`src/rtl/tx_packer.sv`:
```
// tx_packer: packs a 32-bit valid/ready/last word stream into 128-bit transactions,
// buffers them in a small FIFO and emits each one as a single-cycle o_valid pulse,
// with a programmable minimum idle gap between pulses. Malformed fragments are dropped
// and flagged with a one-cycle o_frag_err pulse.
//
// Ports:
//   clk            clock
//   rst            synchronous active-high reset
//   s_valid/s_ready/s_data/s_last  input word stream, word 0 is most significant
//   o_valid        one-cycle pulse per emitted transaction
//   o_transaction  last emitted transaction (held while o_valid=0)
//   o_frag_err     one-cycle pulse per dropped malformed fragment
//   o_tx_count     saturating count of emitted transactions
module tx_packer #(
  parameter int unsigned FIFO_DEPTH = 4,
  parameter int unsigned MIN_GAP    = 0
) (
  input  logic         clk,
  input  logic         rst,
  input  logic         s_valid,
  output logic         s_ready,
  input  logic [31:0]  s_data,
  input  logic         s_last,
  output logic         o_valid,
  output logic [127:0] o_transaction,
  output logic         o_frag_err,
  output logic [15:0]  o_tx_count
);

  localparam int unsigned PtrW = $clog2(FIFO_DEPTH);
  localparam int unsigned CntW = $clog2(FIFO_DEPTH + 1);
  localparam int unsigned GapW = (MIN_GAP > 0) ? $clog2(MIN_GAP + 1) : 1;

  typedef enum logic [0:0] {StCollect, StDiscard} state_e;

  state_e          state_q, state_d;
  logic [1:0]      k_q, k_d;
  logic [95:0]     shadow_q, shadow_d;
  logic            frag_err_q, frag_err_d;
  logic [PtrW-1:0] wr_ptr_q, wr_ptr_d, rd_ptr_q, rd_ptr_d;
  logic [CntW-1:0] cnt_q, cnt_d;
  logic [GapW-1:0] gap_q, gap_d;
  logic            valid_q, valid_d;
  logic [127:0]    trans_q, trans_d;
  logic [15:0]     tx_cnt_q, tx_cnt_d;
  logic [127:0]    mem [FIFO_DEPTH];

  logic fifo_full, accept, push, pop;

  always_comb begin
    fifo_full  = (cnt_q == CntW'(FIFO_DEPTH));
    // Depends only on registered state (and reset); a same-cycle pop never frees a slot.
    s_ready    = !rst && ((state_q == StDiscard) || (k_q != 2'd3) || !fifo_full);
    accept     = s_valid && s_ready;

    push       = 1'b0;
    state_d    = state_q;
    k_d        = k_q;
    shadow_d   = shadow_q;
    frag_err_d = 1'b0;

    if (accept) begin
      unique case (state_q)
        StCollect: begin
          if (k_q != 2'd3) begin
            if (s_last) begin
              k_d        = 2'd0;
              frag_err_d = 1'b1;
            end else begin
              // Shift-in leaves word 0 in [95:64], i.e. the top of the final transaction.
              shadow_d = {shadow_q[63:0], s_data};
              k_d      = k_q + 2'd1;
            end
          end else begin
            k_d = 2'd0;
            if (s_last) begin
              push = 1'b1;
            end else begin
              frag_err_d = 1'b1;
              state_d    = StDiscard;
            end
          end
        end
        StDiscard: begin
          if (s_last) state_d = StCollect;
        end
        default: state_d = StCollect;
      endcase
    end

    pop = (cnt_q != '0) && (gap_q == '0);

    wr_ptr_d = push ? wr_ptr_q + PtrW'(1) : wr_ptr_q;
    rd_ptr_d = pop  ? rd_ptr_q + PtrW'(1) : rd_ptr_q;
    cnt_d    = cnt_q;
    if (push && !pop) cnt_d = cnt_q + CntW'(1);
    if (!push && pop) cnt_d = cnt_q - CntW'(1);

    gap_d = gap_q;
    if (pop)                gap_d = GapW'(MIN_GAP);
    else if (gap_q != '0)   gap_d = gap_q - GapW'(1);

    valid_d  = pop;
    trans_d  = pop ? mem[rd_ptr_q] : trans_q;
    tx_cnt_d = (pop && (tx_cnt_q != 16'hFFFF)) ? tx_cnt_q + 16'd1 : tx_cnt_q;
  end

  always_ff @(posedge clk) begin
    if (rst) begin
      state_q    <= StCollect;
      k_q        <= 2'd0;
      shadow_q   <= '0;
      frag_err_q <= 1'b0;
      wr_ptr_q   <= '0;
      rd_ptr_q   <= '0;
      cnt_q      <= '0;
      gap_q      <= '0;
      valid_q    <= 1'b0;
      trans_q    <= '0;
      tx_cnt_q   <= '0;
    end else begin
      state_q    <= state_d;
      k_q        <= k_d;
      shadow_q   <= shadow_d;
      frag_err_q <= frag_err_d;
      wr_ptr_q   <= wr_ptr_d;
      rd_ptr_q   <= rd_ptr_d;
      cnt_q      <= cnt_d;
      gap_q      <= gap_d;
      valid_q    <= valid_d;
      trans_q    <= trans_d;
      tx_cnt_q   <= tx_cnt_d;
    end
  end

  // Storage needs no reset: occupancy and pointers define what is valid.
  always_ff @(posedge clk) begin
    if (push) mem[wr_ptr_q] <= {shadow_q, s_data};
  end

  assign o_valid       = valid_q;
  assign o_transaction = trans_q;
  assign o_frag_err    = frag_err_q;
  assign o_tx_count    = tx_cnt_q;

endmodule

```
`config.mk`:
```
export PLATFORM = asap7
export DESIGN_NAME = tx_packer
export DESIGN_NICKNAME = d
export VERILOG_FILES = /design/src/rtl/tx_packer.sv
export SDC_FILE = /design/constraint.sdc
export NUM_CORES = 1
export LEC_CHECK = 0
export BUFFER_PORTS_ARGS = -buffer_cell BUFx2_ASAP7_75t_R
export CORE_MARGIN = 1
export CORE_UTILIZATION = 30
export CORNER = TC
export DETAILED_ROUTE_END_ITERATION = 6
export GPL_ROUTABILITY_DRIVEN = 0
export PLACE_DENSITY = 0.53
export REMOVE_ABC_BUFFERS = 1
export SLEW_MARGIN = 20
export SYNTH_ARGS = -nofsm -noshare
export SYNTH_HDL_FRONTEND = slang
export SYNTH_SLANG_ARGS = --single-unit
```
`constraint.sdc`:
```
# times in ps, capacitances in fF
create_clock -name clk -period 344 [get_ports clk]
set_input_delay 17.2 -clock clk [delete_from_list [all_inputs] [get_ports clk]]
set_output_delay 17.2 -clock clk [all_outputs]
set_load 2 [all_outputs]
```
==> results of run 1 <==
==> state kept, by name (all words and copies together), names as in the netlist <==
name / count
o_valid: 1
k_q: 2
cnt_q: 3
mem: 512
shadow_q: 96
o_transaction: 128
o_tx_count: 16
o_frag_err: 1
wr_ptr_q: 2
gap_q: 1
rd_ptr_q: 2
state_q: 1
==> kinds of logic after synthesis <==
| group | after synthesis | synth area share |
|---|---|---|
| buffers and inverters | 698 | 0.0826 |
| and+or+nand+nor | 1058 | 0.194 |
| DFF | 765 | 0.466 |
| AOI/OAI and AO/OA | 1099 | 0.254 |
| xor gates and xnor gates | 8 | 0.00268 |
| other | 1 | 0.0000914 |
==> synthesized netlist by cell type (all sizes together) <==
cell / count
DFFHQN: 765
NAND2: 460
INV: 419
AND2: 333
OA21: 327
OA211: 300
BUF: 279
AOI21: 228
AO21: 172
AND3: 74
NOR2: 68
OR3: 68
AOI211: 57
OR2: 38
OAI21: 13
XNOR2: 8
OR4: 6
AND4: 5
OR5: 5
AND5: 1
AO32: 1
AOI221: 1
TIELO: 1
==> layer usage <==
layer	share of wire	vias up	track usage
M1	-	12300	-
M2	0.45	17600	0.180
M3	0.48	1030	0.151
M4	0.052	190	0.0130
M5	0.020	0	0.0110
M6	0	0	0
M7	0	-	0
==> path summary, 6_finish.rpt <==
| path | endpoint | from | cells after the start | slack [ps] |
|---|---|---|---|---|
| setup reg to reg | shadow_q[17] | k_q[0] | 8 | 1 |
| setup / recovery | shadow_q[17] | k_q[0] | 8 | 1 |
| hold / removal | mem[0][26] | s_data[26] | 6 | 8 |
| hold reg to reg | mem[1][89] | mem[1][89] | 1 | 53 |
==> cell type report <==
cell class / instances / area [sq um] / share of cell area
clock buffers: 69 / 16.7 / 0.0313
clock inverters: 10 / 2.11 / 0.00396
inverters: 419 / 18.4 / 0.0346
multi-input cells: 2165 / 217 / 0.407
flip-flops and latches: 765 / 223 / 0.418
well taps: 368 / 10.7 / 0.0201
tie cells: 1 / 0.0437 / 0.0000820
repair buffers: 469 / 45.2 / 0.0848
==> critical path: stages, from the launching register on <==
cell	delay, ps
DFFHQNx1	56
BUFx3	26
NOR2x2	13
BUFx6f	19
OR5x2	75
BUFx3	35
BUFx16f	29
OR2x2	31
OA211x2	34
==> where the power goes <==
part / internal [uW] / switching, uW / total (uW) / leakage (uW)
Combinational: 372 / 355 / 727 / 0.391
Sequential: 2820 / 74.8 / 2900 / 0.166
Clock: 1020 / 983 / 2000 / 0.0271
Total: 4220 / 1410 / 5630 / 0.584
==> what timing repair did <==
action,CTS,global route
gates resized for setup,0,17
gates cloned,0,5
pin swaps,1,16
setup buffers,4,5
endpoints found under the hold margin,167,0
hold buffers,168,0
setup endpoints to repair,1,106
==> through the flow <==
step	setup slack, ps	TNS, ps	cell area [sq um]	std cells	total power [uW]
CTS	7.74	0	530	4255	5670
floorplan	-1298	-511315	457	3350	3520
finish	1.09	0	533	4266	5630
detailed placement	6.74	0	498	4004	3680
global placement	9.32	0	498	4004	3680
global route	-3.75	-25.1	533	4266	5780
==> metrics.txt, run 1 <==
CP arrival=435 ps; Die Ht=41.9 um; final setup fails=0; CP max FO=38; Die ar.=0.00176 sq mm; Least-Margin Pin Slew=156 ps; Worst-Skew Late Latency=105 ps; HP Class=input pin to flip-flop; Pre-antenna DRT Iters=4; Routed WL=11.2 mm; status=finished clean; critical path class=flip-flop to flip-flop; nets@finish=3902; Fin Hold WS=8.36 ps; vias in the first global route=28000; I/O pins=183; Clk pin slew, worst setup/hold paths=20 ps; clk buf depth=3; post-synthesis sequential area ratio=0.466; pin count of the biggest net entering global routing=160; power per cell area=10600 mW/mm^2; Crit. End Element=flip-flop; Max-cap violations=0; top cell type's share of synthesized area=0.466; detailed-route DRC error count=0; M2 WL=4.98 mm; synth unique cells=28; area of the mapped netlist=479 sq um; IO Port Bufs=182; Avg Cell Area, Syn=0.132 sq um; LEAKAGE=0.584 uW; Critical Path RT=436 ps; Slew Limit Fails=0; Final Cycle Share=0.997; Num CTS Buffers=45; n_diodes=0; Filler cells=7340; Die X=41.9 um; slew margin rel.=0.511; Via density=7.29; Layout area overhead=11.4%; Core ar.=0.00158 sq mm; wire length on M4=582 um; Post-DP HPWL=6.64 mm; root buf cell=BUFx8; Starting Density=0.302; 1st-iter DRT viols=607; Yosys reg bits=765; largest cells by area after synthesis=DFFHQNx1 (47%), NAND2x1 (8.4%), OA211x2 (7.3%); CP startpoint kind=flip-flop; fin crit period=343 ps; first-pass GRT wire length=16.4 mm; FMAX=2.92 GHz; most frequent cells in the layout=DFFHQNx1 (763), NAND2x1 (459), INVx1 (417); Yosys warnings=1; wire per inst=2.62 um; area leader, netlist=DFFHQNx1; Hold Fails Final Rpt=0; Vias=31100; most common cell after layout, fill and taps aside=DFFHQNx1; grt total ovfl=0; gr usage total=0.0733; Max IR drop VDD=3.53 mV; CTS tree=built; RSZ-0062 raised after global routing=yes; Routed Antenna Nets=0; # H-tree levels=2; Clock Sinks=765; Synth Instances=3629; share of cells above drive strength 1=0.402; Final Util=0.337; M3 Wirelength=5.39 mm; Clock Skews=11.9 ps; FP Rows=147
No activity file was read; power rests on OpenSTA's default activity.
==> run 2: changes to the inputs <==
- ABC_AREA: default -> 1
- SLEW_MARGIN: 20 -> 15
==> metrics.txt, run 2 <==
first-pass GRT wire length=15.5 mm; Final Cycle Share=0.951; CTS tree=built; Die ar.=0.00175 sq mm; FFs w/ async S/R, synth=0; IO Port Bufs=182; Routed WL=10.3 mm; critical path class=flip-flop to flip-flop; FMAX=3.06 GHz; area of the mapped netlist=477 sq um; grt total ovfl=0; final setup fails=0; Crit path largest cell delay=72 ps; Critical Path Most Common Cell=BUFx6f; share of cells above drive strength 1=0.232; # H-tree levels=2; post-synthesis sequential area ratio=0.468; nets@finish=3840; Pre-antenna DRT Iters=4; worst path cell trace=NOR2x2, NAND2x2, OAI21x1, NOR3x2, AND3x2, BUFx6f, BUFx6f, NOR2x1, AO21x1; Least-Margin Pin Slew=212 ps; hold path startpoint=s_data[27]; R2R Path Start=k_q[1]; top cell type's share of synthesized area=0.468; Routed Antenna Nets=0; Layout area overhead=7.49%; 1st-iter DRT viols=591; M3 Wirelength=4.83 mm; Post-DP HPWL=6.18 mm; Avg Cell Area, Syn=0.132 sq um; pin count of the biggest net entering global routing=132; max reg flops=512; Post-synth top cells=AO21x1 (960), DFFHQNx1 (765), NOR2x1 (592); Critical Path RT=435 ps; vias in the first global route=27300; n_diodes=0; clk buf depth=3; Core ar.=0.00158 sq mm; Hold Fails Final Rpt=0; CP arrival=418 ps; gr usage total=0.0686; power consumption=7320 uW; RSZ-0062 raised after global routing=no; Max IR drop VDD=5.48 mV; most frequent cells in the layout=AO21x1 (960), DFFHQNx1 (762), NOR2x1 (592); Yosys reg bits=765; Num CTS Buffers=43; root buf cell=BUFx8; Post-synth top flop=DFFHQNx1; M2 WL=4.73 mm; final worst slack=16.9 ps; Clock Skews=10.7 ps; Reg with most FFs=mem; Die Ht=41.9 um; most common cell after layout, fill and taps aside=AO21x1; area leader, netlist=DFFHQNx1; status=finished clean; largest cells by area after synthesis=DFFHQNx1 (47%), AO21x1 (18%), NOR2x1 (11%); Vias=29700; slowest library cell on the worst path=DFFHQNx1; Slew Limit Fails=0; Clock Sinks=765; CP max FO=36; I/O pins=183; Final Util=0.324; Synth Instances=3609; wire per inst=2.44 um; Crit. End Element=flip-flop; wire length on M4=502 um; Clk pin slew, worst setup/hold paths=20 ps; HP Class=input pin to flip-flop; Starting Density=0.302; slew margin rel.=0.338; FP Rows=147; synth unique cells=31; Max-cap violations=0; Worst-Skew Late Latency=104 ps; dpl ws=8.92 ps; Via density=7.06; detailed-route DRC error count=0; fin crit period=327 ps; CP startpoint=k_q[1]; CP startpoint kind=flip-flop; Die X=41.9 um; most numerous cell in the Yosys netlist=AO21x1; Yosys warnings=1; power per cell area=14300 mW/mm^2; LEAKAGE=0.505 uW
## run 2: changes by cell type after synthesis, moves of 100 or more
cell     before  now
AOI21x1     228  110
AO21x2        0  100
NOR2x1       68  592
OA211x2     300   10
AO21x1      172  960
AND2x2      333  108
OA21x2      327  113
NAND2x1     460   28
## run 2: repair_timing
item	in CTS	in global routing
endpoints found under the hold margin	184	0
setup buffers	0	5
gates resized for setup	0	13
endpoints found under the setup margin	0	262
hold buffers	144	0
## run 2: per-layer routing
layer,vias to the layer above,track usage,share of wire
M1,12200,-,-
M7,-,0,0
M3,902,0.138,0.47
M2,16400,0.173,0.46
M5,0,0.0105,0.019
M6,0,0,0
M4,191,0.0122,0.049
## run 2: worst paths after layout
check | to | slack (ps) | cells past startpoint
max | mem[1][18] | 17 | 9
max reg2reg | mem[1][18] | 17 | 9
min | mem[1][27] | 10 | 6
min reg2reg | shadow_q[95] | 52 | 1
## run 2: cell families (layout without fill, tap and decap cells)
family / count (synthesis) / in the layout / share of synthesized area
AND/OR/NAND/NOR: 783 / 783 / 0.146
flip-flops: 765 / 765 / 0.468
other: 1 / 1 / 0.0000917
buffers and inverters: 643 / 871 / 0.0992
XOR/XNOR: 9 / 9 / 0.00303
AO/OA/AOI/OAI: 1408 / 1408 / 0.284
## run 2: worst max-delay path: cells and delay by family, from the launching register on
family	cells	cell delay (ps)
simple gates	5	125
compound gates	2	44
flops	1	72
buf+inv	2	56
## run 2: per-stage QoR
stage | hold slack (ps) | instance area, sq um | TNS [ps] | std cells
3_3_place_gp | 51.1 | 483 | 0 | 3978
5_1_grt | 3.86 | 512 | 0 | 4205
2_1_floorplan | 11.9 | 445 | -768776 | 3331
3_5_place_dp | 51.1 | 483 | 0 | 3978
6_report | 10.3 | 512 | 0 | 4205
4_1_cts | 1.05 | 511 | 0 | 4200
## run 2: report_power, final
part | leakage, uW | switching [uW] | internal [uW] | total (uW)
Sequential | 0.165 | 174 | 3080 | 3250
Combinational | 0.313 | 1060 | 1060 | 2120
Clock | 0.0263 | 949 | 999 | 1950
## run 2: area by class of cell
class / instances / area [sq um]
clock buffers: 69 / 16.4
tie cells: 1 / 0.0437
flip-flops and latches: 765 / 223
repair buffers: 428 / 37.9
multi-input cells: 2200 / 207
clock inverters: 9 / 1.43
inverters: 365 / 16.2
fillers: 7337 / 1070
well taps: 368 / 10.7
==> run 3: changes to the inputs <==
- CELL_PAD_IN_SITES_DETAIL_PLACEMENT: default -> 0
- CELL_PAD_IN_SITES_GLOBAL_PLACEMENT: default -> 1
- CORE_MARGIN: 1 -> default
- PLACE_DENSITY: 0.53 -> 0.61
==> metrics.txt, run 3 (synthesis results as in run 2) <==
I/O pins=183; critical path class=flip-flop to flip-flop; fin crit period=329 ps; CP startpoint kind=flip-flop; Routed WL=10.5 mm; Vias=29800; Reg with most FFs=mem; clk buf depth=3; detailed-route DRC error count=0; FMAX=3.04 GHz; Die X=41.9 um; Max-cap violations=0; Clock Skews=10.4 ps; max reg flops=512; nets@finish=3885; vias in the first global route=27500; n_diodes=0; Logic pwr share=0.290; grt total ovfl=0; switch share=0.294; IO Port Bufs=182; Worst-Skew Late Latency=103 ps; Critical Path RT=433 ps; HP Class=input pin to flip-flop; Die Ht=41.9 um; R2R Path Start=k_q[1]; most frequent cells in the layout=AO21x1 (960), DFFHQNx1 (763), NOR2x1 (592); Pre-antenna DRT Iters=4; gr usage total=0.0703; Clock Power Share=0.268; CP startpoint=k_q[1]; Layout area overhead=8.19%; CTS tree=built; Routed Antenna Nets=0; Starting Density=0.302; power consumption=7350 uW; RSZ-0062 raised after global routing=no; 1st-iter DRT viols=578; Least-Margin Pin Slew=227 ps; Clock Sinks=765; P_sw=2160 uW; Slew Limit Fails=0; CP arrival=418 ps; root buf cell=BUFx8; Power Internal=5190 uW; FP Rows=147; most common cell after layout, fill and taps aside=AO21x1; wire per inst=2.47 um; power per cell area=14300 mW/mm^2; status=finished clean; Die ar.=0.00175 sq mm; first-pass GRT wire length=15.8 mm; Filler cells=7418; Post-DP HPWL=6.42 mm; Max IR drop VDD=6.99 mV; Crit. End Element=flip-flop; Final Util=0.327; CP max FO=29; Clk pin slew, worst setup/hold paths=16 ps; LEAKAGE=0.512 uW; share of cells above drive strength 1=0.240; # H-tree levels=2; slew margin rel.=0.291; hold path startpoint=rst; Num CTS Buffers=43; sequential share of power=0.442; Hold Fails Final Rpt=0; Final Cycle Share=0.957; final setup fails=0; Core ar.=0.00158 sq mm; Via density=7.02; pin count of the biggest net entering global routing=117
==> run 3: cell count changes in the layout (fill, tap and decap cells not counted), sizes merged <==
cell / before / now
INV: 372 / 369
CKINVDC: 2 / 0
BUF: 497 / 546
==> run 3: worst paths after layout <==
path	end	slack, ps	depth (start not counted)
worst max-delay path	mem[2][84]	15	9
worst max register to register	mem[2][84]	15	9
worst min-delay path	shadow_q[35]	12	6
worst min register to register	shadow_q[71]	52	1
==> run 3: through the flow <==
| stage | area (sq um) | std cells | TNS (ps) | setup WS, ps | hold WS, ps |
|---|---|---|---|---|---|
| after floorplan | 445 | 3331 | -768776 | -1763 | 11.9 |
| after global placement | 484 | 3993 | 0 | 16.6 | 51.5 |
| after detailed placement | 484 | 3993 | 0 | 14.5 | 51.6 |
| after CTS | 514 | 4239 | 0 | 8.14 | 0.865 |
| after global routing | 516 | 4249 | 0 | 0.833 | 4.23 |
| final | 516 | 4249 | 0 | 14.7 | 11.5 |
==> run 3: critical path, cell delays in order (launching register included) <==
cell and delay [ps]:
DFFHQNx1 62, BUFx3 29, NOR3x1 19, NAND2x1 18, NOR3x2 22, AND3x2 37, BUFx6f 27, BUFx10 39
NOR2x1 18, AO21x1 24
==> run 3: power by group through the flow <==
stage                     clock network [uW]  registers, uW  logic [uW]
after floorplan                            0           3250        1360
after global placement                     0           3350        2140
after detailed placement                   0           3350        2130
after CTS                               2010           3260        2170
after global routing                    2080           3260        2270
final                                   1970           3250        2130
==> run 3: per-layer routing <==
layer,track usage,routed length [um],vias to the layer above
M2,0.179,4940,16600
M3,0.140,4900,814
M4,0.0124,474,187
M5,0.0103,194,0
M6,0,0,0
M1,-,-,12300
M7,0,0,-
==> run 3: area by class of cell <==
type	count	area, sq um	share of cell area
flip-flops and latches	765	223	0.433
multi-input cells	2200	207	0.401
repair buffers	473	41.4	0.0802
clock buffers	73	17.4	0.0338
inverters	365	16.2	0.0314
well taps	368	10.7	0.0208
clock inverters	4	0.335	0.000650
tie cells	1	0.0437	0.0000848
==> run 3: what timing repair did <==
item,CTS,global route
endpoints found under the hold margin,180,0
setup endpoints to repair,0,61
resized for setup,0,10
setup buffers,0,10
hold buffers,169,0
